--- config.mk ---
export PLATFORM = ihp-sg13g2
export DESIGN_NAME = cap_touch_scanner
export DESIGN_NICKNAME = d
export VERILOG_FILES = /design/src/rtl/cap_touch_pkg.sv /design/src/rtl/cap_channel.sv /design/src/rtl/cap_touch_scanner.sv
export SDC_FILE = /design/constraint.sdc
export NUM_CORES = 1
export LEC_CHECK = 0
export ABC_CLOCK_PERIOD_IN_PS = 3500
export BUFFER_PORTS_ARGS = -buffer_cell sg13g2_buf_2
export CORE_MARGIN = 20
export CORE_UTILIZATION = 45
export DETAILED_ROUTE_END_ITERATION = 12
export PLACE_DENSITY_LB_ADDON = 0.25
export SETUP_SLACK_MARGIN = 0.4
export SYNTH_ARGS = -nofsm -noshare
export SYNTH_HDL_FRONTEND = slang
export SYNTH_HIERARCHICAL = 1
export SYNTH_SLANG_ARGS = --single-unit
--- constraint.sdc ---
create_clock -name clock -period 3.5 [get_ports clock]
set_input_delay 0.35 -clock clock [delete_from_list [all_inputs] [get_ports clock]]
set_output_delay 0.35 -clock clock [all_outputs]
set_load 0.03 [all_outputs]
--- src/rtl/cap_touch_pkg.sv ---
// Shared types and helpers for the capacitive touch scanner.
package cap_touch_pkg;

    typedef enum logic [1:0] {
        IDLE    = 2'd0,
        CHARGE  = 2'd1,
        MEASURE = 2'd2,
        EVAL    = 2'd3
    } state_t;

    localparam int CAL_SCANS = 4;

    function automatic logic [31:0] sat_add(input logic [31:0] a,
                                            input logic [31:0] b,
                                            input logic [31:0] max_val);
        logic [32:0] sum;
        sum = {1'b0, a} + {1'b0, b};
        return (sum > {1'b0, max_val}) ? max_val : sum[31:0];
    endfunction

endpackage

--- src/rtl/cap_channel.sv ---
// One sensor channel: synchroniser, discharge-time latch, optional baseline
// (CAP_BASELINE_CAL_EN), debounce and sticky hit flag.
module cap_channel
    import cap_touch_pkg::*;
#(
    parameter int CNT_W     = 12,
    parameter int TIMEOUT   = 4095,
    parameter int THRESHOLD = 200,
    parameter int DELTA     = 40,
    parameter int DEBOUNCE  = 3
) (
    input  logic             clock,
    input  logic             reset,
    input  logic             sense,
    input  logic             scan_start,
    input  logic             measure,
    input  logic             eval,
    input  logic             cal_active,
    input  logic             cal_first,
    input  logic [CNT_W-1:0] count,
    input  logic             clear,
    output logic             done,
    output logic             touched,
    output logic             hits,
    output logic [CNT_W-1:0] last_count
);

    localparam int DB_W = $clog2(DEBOUNCE + 1);
    localparam logic [31:0] MAX_CNT = 32'((64'd1 << CNT_W) - 64'd1);

    logic [1:0]       sync;
    logic             latched;
    logic [CNT_W-1:0] cnt_lat;
    logic [DB_W-1:0]  db_cnt;
    logic [31:0]      limit;
    logic             raw;
    logic             hit_now;
    logic             flip;

    always_ff @(posedge clock or posedge reset) begin
        if (reset) sync <= 2'b00;
        else       sync <= {sync[0], sense};
    end

    // Timed-out channels latch the counter value, which equals TIMEOUT then.
    assign hit_now = measure && !latched && (!sync[1] || count == CNT_W'(TIMEOUT));
    assign done    = latched || hit_now;

    always_ff @(posedge clock or posedge reset) begin
        if (reset) begin
            latched <= 1'b0;
            cnt_lat <= '0;
        end else if (scan_start) begin
            latched <= 1'b0;
        end else if (hit_now) begin
            latched <= 1'b1;
            cnt_lat <= count;
        end
    end

`ifdef CAP_BASELINE_CAL_EN
    logic [CNT_W-1:0] baseline;

    always_ff @(posedge clock or posedge reset) begin
        if (reset)
            baseline <= '0;
        else if (eval && cal_active && (cal_first || cnt_lat < baseline))
            baseline <= cnt_lat;
    end

    assign limit = sat_add(32'(baseline), 32'(DELTA), MAX_CNT);
`else
    logic unused_cal;
    assign unused_cal = cal_first;
    assign limit      = 32'(THRESHOLD);
`endif

    assign raw  = 32'(cnt_lat) > limit;
    assign flip = eval && !cal_active && (raw != touched) && (db_cnt == DB_W'(DEBOUNCE - 1));

    always_ff @(posedge clock or posedge reset) begin
        if (reset) begin
            db_cnt     <= '0;
            touched    <= 1'b0;
            hits       <= 1'b0;
            last_count <= '0;
        end else begin
            if (eval) last_count <= cnt_lat;
            if (eval && !cal_active) begin
                if (raw == touched || flip) db_cnt <= '0;
                else                        db_cnt <= db_cnt + 1'b1;
                if (flip) touched <= raw;
            end
            // A new rising edge wins over a simultaneous clear.
            if (flip && raw) hits <= 1'b1;
            else if (clear)  hits <= 1'b0;
        end
    end

endmodule

--- src/rtl/cap_touch_scanner.sv ---
// N-channel capacitive touch scanner: scan FSM, shared discharge counter and
// drive line. Define CAP_BASELINE_CAL_EN to learn per-channel baselines.
module cap_touch_scanner
    import cap_touch_pkg::*;
#(
    parameter int N_CH          = 9,
    parameter int CNT_W         = 12,
    parameter int CHARGE_CYCLES = 64,
    parameter int TIMEOUT       = 4095,
    parameter int THRESHOLD     = 200,
    parameter int DELTA         = 40,
    parameter int DEBOUNCE      = 3
) (
    input  logic                  clock,
    input  logic                  reset,
    input  logic                  enable,
    input  logic [N_CH-1:0]       capacitive_sensors_in,
    output logic                  capacitive_sensors_out,
    output logic [N_CH-1:0]       touched,
    output logic [N_CH-1:0]       hits,
    input  logic [N_CH-1:0]       clear_mask,
    output logic                  scan_done,
    output logic                  cal_done,
    output logic [N_CH*CNT_W-1:0] last_count
);

    localparam int CC_W = $clog2(CHARGE_CYCLES + 1);

    state_t           state;
    logic [CNT_W-1:0] cnt;
    logic [CC_W-1:0]  chg_cnt;
    logic [N_CH-1:0]  done;
    logic             cal_active;
    logic             cal_first;

    always_ff @(posedge clock or posedge reset) begin
        if (reset) begin
            state                  <= IDLE;
            cnt                    <= '0;
            chg_cnt                <= '0;
            capacitive_sensors_out <= 1'b0;
            scan_done              <= 1'b0;
        end else begin
            scan_done <= 1'b0;
            case (state)
                IDLE: begin
                    if (enable) begin
                        state                  <= CHARGE;
                        chg_cnt                <= '0;
                        capacitive_sensors_out <= 1'b1;
                    end
                end
                CHARGE: begin
                    if (chg_cnt == CC_W'(CHARGE_CYCLES - 1)) begin
                        state                  <= MEASURE;
                        cnt                    <= '0;
                        capacitive_sensors_out <= 1'b0;
                    end else begin
                        chg_cnt <= chg_cnt + 1'b1;
                    end
                end
                MEASURE: begin
                    if (&done || cnt == CNT_W'(TIMEOUT)) state <= EVAL;
                    else                                 cnt   <= cnt + 1'b1;
                end
                EVAL: begin
                    scan_done <= 1'b1;
                    if (enable) begin
                        state                  <= CHARGE;
                        chg_cnt                <= '0;
                        capacitive_sensors_out <= 1'b1;
                    end else begin
                        state <= IDLE;
                    end
                end
                default: state <= IDLE;
            endcase
        end
    end

`ifdef CAP_BASELINE_CAL_EN
    localparam int CAL_W = $clog2(CAL_SCANS + 1);
    logic [CAL_W-1:0] cal_cnt;

    // cal_done rises together with the scan_done of the last calibration scan.
    always_ff @(posedge clock or posedge reset) begin
        if (reset) begin
            cal_cnt  <= '0;
            cal_done <= 1'b0;
        end else if (state == EVAL && !cal_done) begin
            cal_cnt <= cal_cnt + 1'b1;
            if (cal_cnt == CAL_W'(CAL_SCANS - 1)) cal_done <= 1'b1;
        end
    end

    assign cal_active = !cal_done;
    assign cal_first  = (cal_cnt == '0);
`else
    assign cal_done   = 1'b1;
    assign cal_active = 1'b0;
    assign cal_first  = 1'b0;
`endif

    for (genvar i = 0; i < N_CH; i++) begin : g_ch
        cap_channel #(
            .CNT_W    (CNT_W),
            .TIMEOUT  (TIMEOUT),
            .THRESHOLD(THRESHOLD),
            .DELTA    (DELTA),
            .DEBOUNCE (DEBOUNCE)
        ) u_ch (
            .clock     (clock),
            .reset     (reset),
            .sense     (capacitive_sensors_in[i]),
            .scan_start(state == CHARGE),
            .measure   (state == MEASURE),
            .eval      (state == EVAL),
            .cal_active(cal_active),
            .cal_first (cal_first),
            .count     (cnt),
            .clear     (clear_mask[i]),
            .done      (done[i]),
            .touched   (touched[i]),
            .hits      (hits[i]),
            .last_count(last_count[i*CNT_W +: CNT_W])
        );
    end

endmodule

-- Word level (Yosys, flattened, before mapping)
Cells that the tools add are included.
- register bits: 302
- input port bits: 21
- logic and storage cells: 323
- $add $sub $neg: 11
- magnitude comparators: 9
- eq/ne operators: 38
- multiplexer cells: 60
- bitwise operators: 1
- reduce and logical (&&, ||, !) cells: 136
- operator list (operator ; number):
    12-bit by 8-bit > comparator with 1-bit output, second input constant ; 9
    1-bit logical AND ; 45
    1-bit 2-to-1 mux ; 40
    2-bit nonzero test ; 20
    2-bit AND reduction ; 18
    1-bit logical OR ; 28
    12-bit 2-to-1 mux ; 2
    2-bit 2-to-1 mux ; 12
    12-bit one-hot mux with 2 select lines ; 1
    2-bit equality test, second input constant ; 11
    2-bit by 1-bit adder with 2-bit output, second input constant ; 9
    1-bit zero test ; 18
    7-bit 2-to-1 mux ; 2
    7-bit one-hot mux with 2 select lines ; 1
    12-bit by 1-bit adder with 12-bit output, second input constant ; 1
    12-bit equality test, second input constant ; 1
    3-bit AND reduction ; 4
    2-bit inequality test, second input constant ; 5
    1-bit equality test ; 9
    1-bit inequality test ; 9
    9-bit AND reduction ; 1
    2-bit one-hot mux with 4 select lines ; 1
    7-bit by 1-bit adder with 7-bit output, second input constant ; 1
    7-bit by 6-bit equality test with 1-bit output, second input constant ; 1
    6 further kinds ; 6

-- Logic depth before layout (Yosys ltp)
Gate-level depths: netlist (run 1).
- depth in word-level cells: 8
- mapped depth: 11
- gate-level depth less buffers: 8

-- Modules after synthesis
The synthesis (run 1) kept the hierarchy.
- modules (own cells, without submodules) (module ; instances ; cells an instance ; area an instance (sq um) ; sequential area each (sq um)):
    cap_channel ; 9 ; 94 ; 2342.4 ; 1518.7
    cap_touch_scanner ; 1 ; 205 ; 2890.2 ; 1126.7

-- Worst setup path after synthesis (run 1)
OpenSTA, ideal clock, no wires.
- path type: register -> register
- from: register state[1]
- to: register g_ch[0].u_ch.hits
- arrival: 2.049 ns
- data required time: 3.385 ns
- path slack: 1.336 ns
- cell stages (with the launch flop): 9
- buffers on the path: 2
- clock period less this slack: 2.164 ns
- cells stage by stage: dfrbpq_1 -> buf_1 -> inv_1 -> buf_1 -> nor2_1 -> nor2b_2 -> nand3_1 -> nor3_1 -> or2_1
- word-level cells in the longest chain between the ends: 5
- RTL lines (item ; line ; source):
    from (decl) ; cap_touch_scanner.sv:29 ; state_t state;
    from (signal assigned) ; cap_touch_scanner.sv:38 ; state <= IDLE;
    from (signal assigned) ; cap_touch_scanner.sv:48 ; state <= CHARGE;
    from (signal assigned) ; cap_touch_scanner.sv:55 ; state <= MEASURE;
    2-bit equality test (*) ; cap_touch_scanner.sv:117 ; .eval (state == EVAL),
    1-bit logical AND (*) (2 in series) ; cap_channel.sv:79 ; assign flip = eval && !cal_active && (raw != touched) && (db_cnt == DB_W'(DEBOUNCE - 1));
    1-bit logical AND (*) ; cap_channel.sv:95 ; if (flip && raw) hits <= 1'b1;
    1-bit 2-to-1 mux or 2-bit nonzero test (tied branches) ; - ;
    to (signal assigned) ; cap_channel.sv:85 ; hits <= 1'b0;
    to (signal assigned) ; cap_channel.sv:95 ;
    to (signal assigned) ; cap_channel.sv:96 ; else if (clear) hits <= 1'b0;
    to (decl) ; cap_channel.sv:24 ; output logic hits,
Every way passes the cells marked *; elsewhere a longest branch is shown, timed or not.
A chain may end at the register's enable or synchronous reset.

-- Worst setup path after layout (run 1)
- from: register cnt[9]
- to: register cnt[8]
- word-level cells in the longest chain between the ends: 8
- RTL lines (item ; line ; source):
    from (decl) ; cap_touch_scanner.sv:30 ; logic [CNT_W-1:0] cnt;
    from (signal assigned) ; cap_touch_scanner.sv:64 ; else cnt <= cnt + 1'b1;
    12-bit equality test ; cap_channel.sv:46 ; assign hit_now = measure && !latched && (!sync[1] || count == CNT_W'(TIMEOUT));
    1-bit logical OR ; cap_channel.sv:46 ;
    1-bit logical AND ; cap_channel.sv:46 ;
    1-bit logical OR ; cap_channel.sv:47 ; assign done = latched || hit_now;
    via done[7] ; cap_touch_scanner.sv:32 ; logic [N_CH-1:0] done;
    9-bit AND reduction ; cap_touch_scanner.sv:63 ; if (&done || cnt == CNT_W'(TIMEOUT)) state <= EVAL;
    1-bit logical OR ; cap_touch_scanner.sv:63 ;
    2-bit inequality test (no source line) ; - ;
    3-bit AND reduction (no source line) ; - ;
The timed path passes the listed nets, and every way through them passes these cells.

==> results.yml, run 1 <==
run_status:
  outcome: "finished clean"
cells_and_area:
  nNetsFinal: 1367
  layout.cells.non_filler: 1347
  layout-drive-gt1-share_pct: 16.48
  antenna_cells: 0
  final_area_um2: 28000
  area_growth_pct: 16.79
worst_hold_path:
  hp-class: "in -> reg"
  min_from: "capacitive_sensors_in[6]"
  min_delay_worst_endpoint: "g_ch[6].u_ch/sync[0]$_DFF_PP0_"
  hold_path_depth: 1
detailed_routing:
  drt-vias-per-instance: 6.699
  routedWlPerCell_um: 33.59
  drc_errors: 0
  drt-pass1-iter-count: 5
  ant_nets: 0
  drtIter0Drc: 429
  num_vias: 9024
  routed_wl_um: 45240
global_route:
  grtUsagemetal2_pct: 18.82
  grt_overflow: 0
  grt_pass1_wl_um: 69230
  globalRoutemetal3Util_pct: 13.74
  antenna_found_initial: 0
  use_metal4_pct: 0.1123
  grt_max_degree: 9
  grt_pass1_vias: 9703
  grt-busiest-layer: "Metal2"
  grt.total_usage_pct: 8.039
logic_synthesis:
  yosysMostFrequentCell: "dfrbpq_1"
  yosysTopAreaCell: "dfrbpq_1"
  ys.warnings.count: 12
  ys_seq_area_share_pct: 61.72
  syn_area_um2: 23970
  synth_top_cell_area_share_pct: 61.72
  syn_inst: 1051
  synth_common_cells: "dfrbpq_1, mux2_1, inv_1, nand4_1, o21ai_1"
  syn_area_per_cell_um2: 22.81
  ys_types: 32
  yosys_register_bits: 302
  synth.area.top_cells: "dfrbpq_1, mux2_1, nand4_1, o21ai_1, inv_1"
  synth_top_flop_cell: "dfrbpq_1"
timing:
  drv_slew: 0
  skew_ns: 0.008998
  fmax_mhz: 421.4
  fin_crit_sh_pct: 67.80
  rsz0062_at_grt: "false"
  relSlewSlack_pct: 75.18
  setup_tns_ns: 0
  hold_viol: 0
  finalSetupViolCount: 0
  fin_crit_ns: 2.373
  drv_fanout: 0
  holdWs_ns: 0.1344
  tightest_slew_ns: 0.6224
power_and_ir_drop:
  peakVddDrop_mv: 3.111
  p_comb_share_pct: 6.6
  intPower_mw: 6.895
  power_frac_clock_pct: 34.0
  p_per_area_nw_per_um2: 295.8
  sw_frac_of_total_pct: 16.72
  seqPwrFrac_pct: 59.4
  p_switching_mw: 1.384
  power_leakage_nw: 1703
critical_path:
  r2r_slack_ns: 1.13
  crit_fanout: 8
  endpoint_kind: "flop"
  reg2reg_from: "cnt[9]$_DFFE_PP0P_"
  critPathKind: "reg -> reg"
  cp.arrival_ns: 2.56
  regToRegEndpoint: "cnt[8]$_DFFE_PP0P_"
  reg2reg_depth: 11
  critPathRequiredTime_ns: 3.68
  critPathLaunchType: "flop"
clock_tree:
  clockBufferDepth: 3
  path_clk_slew_ns: 0.03
  clock_sinks: 302
  ctsResizeCount: 0
  cts_made_buffers: 47
  clock_tree.root_cell: "buf_8"
  ctsHoldBuffers: 0
  cts_tree: "built"
  clkLatencyLatePin_ns: 0.31
  cts_setup_buffers: 0
  cts-htree-levels: 3
floorplanning:
  die_y_um: 270.8
  start_util_pct: 45.88
  dieArea_um2: 73340
  rows: 60
  die_w_um: 270.8
  ios: 150
  core_um2: 52250
  nWellTaps: 0
placed_design:
  gp_congestion: 0.5013
  port_buffers: 148
  dp_cells: 1297
  place_area_um2: 25960
  dpl.hpwl_um: 33840
flow_run:
  drv_cap: 0
-- sequential cells by signal, summed over array words and instances, names as in the netlist, 2 cells and up --
| register | count |
|---|---|
| g_ch.u_ch/cnt_lat | 108 |
| cnt | 12 |
| g_ch.u_ch/sync | 18 |
| g_ch.u_ch/touched | 9 |
| chg_cnt | 7 |
| g_ch.u_ch/latched | 9 |
| g_ch.u_ch/hits | 9 |
| g_ch.u_ch/db_cnt | 18 |
| g_ch.u_ch/last_count | 108 |
| state | 2 |
-- per-layer routing --
layer	up-vias	wire length, µm
Metal1	4670	-
Metal2	4201	22790
Metal3	153	21510
Metal4	0	942
Metal5	-	0
-- stage by stage --
stage | total power, mW | util, % | worst slack (ns)
after detailed placement | 5.499 | 49.68 | 1.159
after global placement | 5.481 | 49.68 | 1.180
after CTS | 8.306 | 53.58 | 1.141
final | 8.281 | 53.58 | 1.127
after floorplan | 5.332 | - | 1.336
after global routing | 8.491 | 53.58 | 0.9426
-- cell usage in the layout (no fill, tap or decap), types with 21 or more instances in the layout --
cell type,n
inv_1,82
buf_2,150
mux2_1,235
dfrbpq_1,302
nand4_1,73
a221oi_1,21
nand2_1,34
buf_1,122
nor3_1,30
buf_16,40
o21ai_1,60
-- worst max path at each step --
stage / start / slack (ns) / depth (start not counted) / endpoint
3_3_place_gp: cnt[9]$_DFFE_PP0P_ / 1.18 / 11 / cnt[6]$_DFFE_PP0P_
5_1_grt: cnt[9]$_DFFE_PP0P_ / 0.94 / 11 / cnt[8]$_DFFE_PP0P_
4_1_cts: cnt[9]$_DFFE_PP0P_ / 1.14 / 11 / cnt[6]$_DFFE_PP0P_
2_1_floorplan: state[1]$_DFFE_PP0P_ / 1.34 / 8 / g_ch[0].u_ch/hits$_DFFE_PP0P_
3_5_place_dp: cnt[9]$_DFFE_PP0P_ / 1.16 / 11 / cnt[6]$_DFFE_PP0P_
6_report: cnt[9]$_DFFE_PP0P_ / 1.13 / 11 / cnt[8]$_DFFE_PP0P_
-- power groups by stage --
stage                     sequential (mW)  combinational, mW  clock (mW)
after floorplan                      4.95              0.384           0
final                                4.92              0.548        2.82
after detailed placement             4.95              0.546           0
after CTS                            4.92              0.546        2.84
after global placement               4.95              0.533           0
after global routing                 4.93              0.608        2.96
-- cell type report --
class | count | area, µm²
fill | 2726 | 24260
sequential | 302 | 14790
multi-input combinational | 631 | 8402
timing repair buffer | 272 | 2246
clock buffer | 49 | 2027
inverter | 82 | 446.3
tie | 10 | 72.58
clock inverter | 1 | 7.258
-- worst max-delay path: stages, from the launching register on --
cell and delay (ns):
dfrbpq_1 0.21, buf_1 0.19, buf_1 0.26, nand4_1 0.19, nor3_2 0.15, o21ai_1 0.10, nand2_1 0.08, nand4_1 0.14
nor3_1 0.43, buf_1 0.24, nor3_1 0.08, or4_1 0.20
-- cell families (layout without fill, tap and decap cells) --
family | after synthesis | after routing | synth area share [%]
AND/OR/NAND/NOR | 294 | 294 | 12.89
flip-flops | 302 | 302 | 61.72
other | 2 | 10 | 0.06055
AO/OA/AOI/OAI | 102 | 102 | 4.374
buffers and inverters | 116 | 404 | 3.171
multiplexers | 235 | 235 | 17.79
Note: power is estimated with default switching activity, not from simulation.
==> inputs of run 2 (changes only) <==
--- a/config.mk
+++ b/config.mk
@@ -5,7 +5,7 @@
 export SDC_FILE = /design/constraint.sdc
 export NUM_CORES = 1
 export LEC_CHECK = 0
-export ABC_CLOCK_PERIOD_IN_PS = 3500
+export ABC_CLOCK_PERIOD_IN_PS = 2050
 export BUFFER_PORTS_ARGS = -buffer_cell sg13g2_buf_2
 export CORE_MARGIN = 20
 export CORE_UTILIZATION = 45
==> constraint.sdc (replaced) <==
create_clock -name clock -period 2.05 [get_ports clock]
set_input_delay 0.205 -clock clock [delete_from_list [all_inputs] [get_ports clock]]
set_output_delay 0.205 -clock clock [all_outputs]
set_load 0.03 [all_outputs]
==> results.yml, run 2 (synthesized netlist as in run 1, its figures left out) <==
flow_run:
  drv_cap: 0
detailed_routing:
  wl_metal2_um: 24050
  drt-vias-per-instance: 6.644
  drt-pass1-iter-count: 5
  routedWlPerCell_um: 32.94
  drtIter0Drc: 492
  wl_metal4_um: 1387
  metal3_length_um: 21520
  num_vias: 9474
  highest_layer: "Metal5"
  ant_nets: 0
  drc_errors: 0
  routed_wl_um: 46970
critical_path:
  crit_buf_inv: 3
  slowest_stage: "or4_1"
  crit_fanout: 8
  critPathKind: "reg -> reg"
  slowest_delay_ns: 0.25
  crit_path_frequent_cell: "buf_1"
  cp.arrival_ns: 1.84
  critPathRequiredTime_ns: 2.23
  path_cells: "buf_1, nand4_1, buf_1, or4_1, buf_1, a221oi_1, nand3b_1"
  endpoint_kind: "flop"
  critPathLaunchType: "flop"
  cp_top_family: "simple AND/OR/NAND/NOR gates"
run_status:
  outcome: "finished clean"
placed_design:
  dpl.hpwl_um: 34760
  gp_congestion: 0.5116
  port_buffers: 148
cells_and_area:
  largest_registers: "g_ch.u_ch/cnt_lat: 108 flops, g_ch.u_ch/last_count: 108 flops"
  final_cell_mix: "dfrbpq_1, mux2_1, buf_2, buf_1, inv_1"
  layout-drive-gt1-share_pct: 19.99
  antenna_cells: 0
  nNetsFinal: 1446
  area_growth_pct: 21.46
  fillers: 2647
  final_common_cell: "dfrbpq_1"
clock_tree:
  clock_tree.root_cell: "buf_8"
  clock_sinks: 302
  cts_tree: "built"
  path_clk_slew_ns: 0.03
  cts_made_buffers: 47
  cts-htree-levels: 3
  clkLatencyLatePin_ns: 0.31
  clockBufferDepth: 3
floorplanning:
  ios: 150
  nWellTaps: 0
  start_util_pct: 45.88
  die_y_um: 270.8
  dieArea_um2: 73340
  rows: 60
  core_um2: 52250
  die_w_um: 270.8
global_route:
  grt.total_usage_pct: 8.185
  grt_overflow: 0
  grt_max_degree: 9
  antenna_found_initial: 0
  grt_pass1_vias: 9850
  grt_pass1_wl_um: 70800
timing:
  fmax_mhz: 603.3
  fin_crit_sh_pct: 80.85
  setup_tns_ns: 0
  drv_fanout: 0
  fin_crit_ns: 1.657
  tightest_slew_ns: 0.6568
  holdWs_ns: 0.1096
  drv_slew: 0
  relSlewSlack_pct: 73.81
  hold_viol: 0
  skew_ns: 0.01007
  rsz0062_at_grt: "true"
  finalSetupViolCount: 0
power_and_ir_drop:
  power_leakage_nw: 1663
  p_per_area_nw_per_um2: 488.1
  peakVddDrop_mv: 6.518
worst_hold_path:
  hp-class: "in -> reg"
run 2: cell types whose count changed in the layout (fill, tap and decap cells not counted), moves of 9 or more:
cell and delta:
buf_1 +22, buf_8 +20, buf_2 +18, dfrbpq_1 -12, dfrbpq_2 +12, buf_4 +10, dlygate4sd3_1 +9
run 2: repair_timing:
action	CTS	global route
pin swaps	4	24
setup buffers	14	43
endpoints found under the setup margin	18	64
resized for setup	43	27
endpoints found under the hold margin	9	0
hold buffers	9	0
run 2: worst paths after layout:
| path | start | to | slack, ns | cells after the start |
|---|---|---|---|---|
| max reg2reg | cnt[2]$_DFFE_PP0P_ | cnt[10]$_DFFE_PP0P_ | 0.39 | 7 |
| min reg2reg | g_ch[1].u_ch/sync[0]$_DFF_PP0_ | g_ch[1].u_ch/sync[1]$_DFF_PP0_ | 0.19 | 0 |
| min | clear_mask[8] | g_ch[8].u_ch/hits$_DFFE_PP0P_ | 0.11 | 3 |
| min in group asynchronous | reset | g_ch[7].u_ch/cnt_lat[10]$_DFFE_PP0P_ | 0.23 | 2 |
| max in group asynchronous | reset | g_ch[2].u_ch/last_count[6]$_DFFE_PP0P_ | 0.99 | 5 |
| max | cnt[2]$_DFFE_PP0P_ | cnt[10]$_DFFE_PP0P_ | 0.39 | 7 |
run 2: metrics by stage:
step | util, % | total power, mW | instances | setup WS, ns | cell area (µm²)
3_3_place_gp | 49.97 | 9.371 | 1310 | 0.2371 | 26110
2_1_floorplan | - | 9.100 | 1059 | 0.3979 | 24050
5_1_grt | 55.72 | 14.56 | 1426 | 0.2763 | 29120
4_1_cts | 54.75 | 14.22 | 1383 | 0.4000 | 28610
3_5_place_dp | 49.97 | 9.394 | 1310 | 0.1660 | 26110
6_report | 55.72 | 14.21 | 1426 | 0.3925 | 29120
run 2: worst reg2reg max path, stage delays in order (launching register included):
cell and delay, ns:
dfrbpq_2 0.24, buf_1 0.20, nand4_1 0.21, buf_1 0.16
or4_1 0.26, buf_1 0.18, a221oi_1 0.19, nand3b_1 0.11
run 2: cell type report:
cell class | count | area, µm² | area share, %
repair buffers | 351 | 3333 | 11.45
clock buffers | 49 | 2027 | 6.961
clock inverters | 1 | 7.258 | 0.02493
flip-flops and latches | 302 | 14820 | 50.89
inverters | 82 | 446.3 | 1.533
tie cells | 10 | 72.58 | 0.2493
multi-input cells | 631 | 8413 | 28.90
run 2: power by group:
part | internal [mW] | switching [mW] | total [mW]
sequential | 8.28 | 0.120 | 8.40
combinational | 0.400 | 0.602 | 1.00
clock | 3.15 | 1.66 | 4.81
total | 11.8 | 2.39 | 14.2
run 2: metal layers:
layer   vias to the layer above  GRT usage [%]
Metal1                     4832              -
Metal2                     4406          19.62
Metal3                      234          13.59
Metal4                        2         0.1596
Metal5                        -              0
==> inputs of run 3 (changes only) <==
--- a/config.mk
+++ b/config.mk
@@ -5,7 +5,7 @@
 export SDC_FILE = /design/constraint.sdc
 export NUM_CORES = 1
 export LEC_CHECK = 0
-export ABC_CLOCK_PERIOD_IN_PS = 2050
+export ABC_CLOCK_PERIOD_IN_PS = 1600
 export BUFFER_PORTS_ARGS = -buffer_cell sg13g2_buf_2
 export CORE_MARGIN = 20
 export CORE_UTILIZATION = 45
==> constraint.sdc (replaced) <==
create_clock -name clock -period 1.6 [get_ports clock]
set_input_delay 0.16 -clock clock [delete_from_list [all_inputs] [get_ports clock]]
set_output_delay 0.16 -clock clock [all_outputs]
set_load 0.03 [all_outputs]
==> results.yml, run 3 (synthesized netlist as in run 1, its figures left out) <==
placed_design:
  dpl_worst_slack_ns: -0.04211
  dpl.hpwl_um: 35130
  port_buffers: 148
  gp_congestion: 0.5034
power_and_ir_drop:
  power_leakage_nw: 1581
  p_comb_share_pct: 10.4
  p_switching_mw: 3.197
  sw_frac_of_total_pct: 16.94
  p_per_area_nw_per_um2: 606.0
  power_frac_clock_pct: 32.6
  peakVddDrop_mv: 5.635
  seqPwrFrac_pct: 57.0
  intPower_mw: 15.67
worst_hold_path:
  hold_path_depth: 3
  hp-class: "in -> reg"
floorplanning:
  dieArea_um2: 73340
  die_w_um: 270.8
  core_um2: 52250
  start_util_pct: 45.88
  rows: 60
  die_y_um: 270.8
  ios: 150
  nWellTaps: 0
critical_path:
  cp.arrival_ns: 1.89
  crit_fanout: 5
  reg2reg_depth: 18
  endpoint_kind: "flop"
  critPathRequiredTime_ns: 1.79
  critPathLaunchType: "flop"
  critPathKind: "reg -> reg"
timing:
  drv_slew: 0
  hold_viol: 0
  tightest_slew_ns: 0.4599
  setup_tns_ns: -1.012
  setup_ws_ns: -0.1082
  relSlewSlack_pct: 81.66
  holdWs_ns: 0.06752
  fin_crit_ns: 1.708
  skew_ns: 0.007892
  finalSetupViolCount: 13
  fmax_mhz: 585.4
  drv_fanout: 0
  fin_crit_sh_pct: 106.8
  rsz0062_at_grt: "true"
detailed_routing:
  routedWlPerCell_um: 31.12
  ant_nets: 0
  drc_errors: 0
  num_vias: 9850
  drt-pass1-iter-count: 4
  drt-vias-per-instance: 6.359
  drtIter0Drc: 524
  routed_wl_um: 48210
clock_tree:
  path_clk_slew_ns: 0.03
  clockBufferDepth: 3
  cts_tree: "built"
  cts_made_buffers: 47
  clock_sinks: 302
  clkLatencyLatePin_ns: 0.31
  cts-htree-levels: 3
  clock_tree.root_cell: "buf_8"
cells_and_area:
  antenna_cells: 0
  final_common_cell: "dfrbpq_1"
  layout-drive-gt1-share_pct: 26.15
  largest_registers: "g_ch.u_ch/cnt_lat: 108 flops, g_ch.u_ch/last_count: 108 flops"
  area_growth_pct: 29.89
  final_cell_mix: "dfrbpq_1, mux2_1, buf_2, buf_1, inv_1"
  nNetsFinal: 1569
global_route:
  antenna_found_initial: 0
  grt_max_degree: 9
  grt_overflow: 0
  grt_pass1_vias: 10140
  grt.total_usage_pct: 8.354
  grt_pass1_wl_um: 72170
run_status:
  violations: "negative setup slack"
  outcome: "finished, violations left"
flow_run:
  drv_cap: 0
==> run 3: worst max-delay path, stage by stage, from the launching register on <==
cell      delay [ns]
dfrbpq_2        0.20
buf_2           0.09
buf_8           0.07
nand4_1         0.13
nor3_2          0.11
o21ai_1         0.11
buf_1           0.08
buf_2           0.07
buf_2           0.07
buf_1           0.06
buf_1           0.06
buf_1           0.06
buf_1           0.06
buf_1           0.07
buf_1           0.07
buf_1           0.06
buf_1           0.07
buf_2           0.08
a21oi_2         0.06
==> run 3: cell type report <==
cell class,count,area [µm²]
tie cells,10,72.58
flip-flops and latches,302,14820
inverters,82,479.0
clock inverters,1,7.258
fillers,2510,21120
repair buffers,474,5124
clock buffers,49,2027
multi-input cells,631,8608
==> run 3: repair_timing <==
action	4_1_cts	5_1_grt
setup buffers	65	54
hold buffers	9	0
endpoints found under the hold margin	9	0
pin swaps	32	65
setup endpoints to repair	235	182
resized for setup	55	99
==> run 3: power groups by stage <==
| stage | Sequential [mW] | Combinational, mW | Clock, mW |
|---|---|---|---|
| after floorplan | 10.8 | 0.868 | 0 |
| final | 10.8 | 1.97 | 6.15 |
| after global routing | 10.8 | 2.11 | 6.44 |
| after global placement | 10.8 | 1.30 | 0 |
| after detailed placement | 10.8 | 1.32 | 0 |
| after CTS | 10.7 | 1.52 | 6.20 |
==> run 3: stage by stage <==
stage / cell area, µm² / util, % / cells / power (mW)
floorplan: 24210 / - / 1059 / 11.70
global placement: 27010 / 51.69 / 1369 / 12.12
detailed placement: 27030 / 51.72 / 1371 / 12.15
CTS: 30100 / 57.59 / 1495 / 18.48
global route: 31140 / 59.59 / 1549 / 19.33
finish: 31140 / 59.59 / 1549 / 18.87
==> run 3: routing by layer <==
layer / track usage, % / wire (µm)
Metal2: 20.03 / 24610
Metal3: 13.77 / 21880
Metal4: 0.2778 / 1678
Metal5: 0 / 47
==> run 3: path summary, 6_finish.rpt <==
kind	slack (ns)	to	start
hold reg to reg	0.19	g_ch[5].u_ch/sync[1]$_DFF_PP0_	g_ch[5].u_ch/sync[0]$_DFF_PP0_
setup reg to reg	-0.11	g_ch[5].u_ch/latched$_DFFE_PP0P_	cnt[1]$_DFFE_PP0P_
max in group asynchronous	0.70	g_ch[0].u_ch/hits$_DFFE_PP0P_	reset
hold / removal	0.07	g_ch[4].u_ch/hits$_DFFE_PP0P_	clear_mask[4]
setup / recovery	-0.11	g_ch[5].u_ch/latched$_DFFE_PP0P_	cnt[1]$_DFFE_PP0P_
min in group asynchronous	0.23	g_ch[8].u_ch/latched$_DFFE_PP0P_	reset
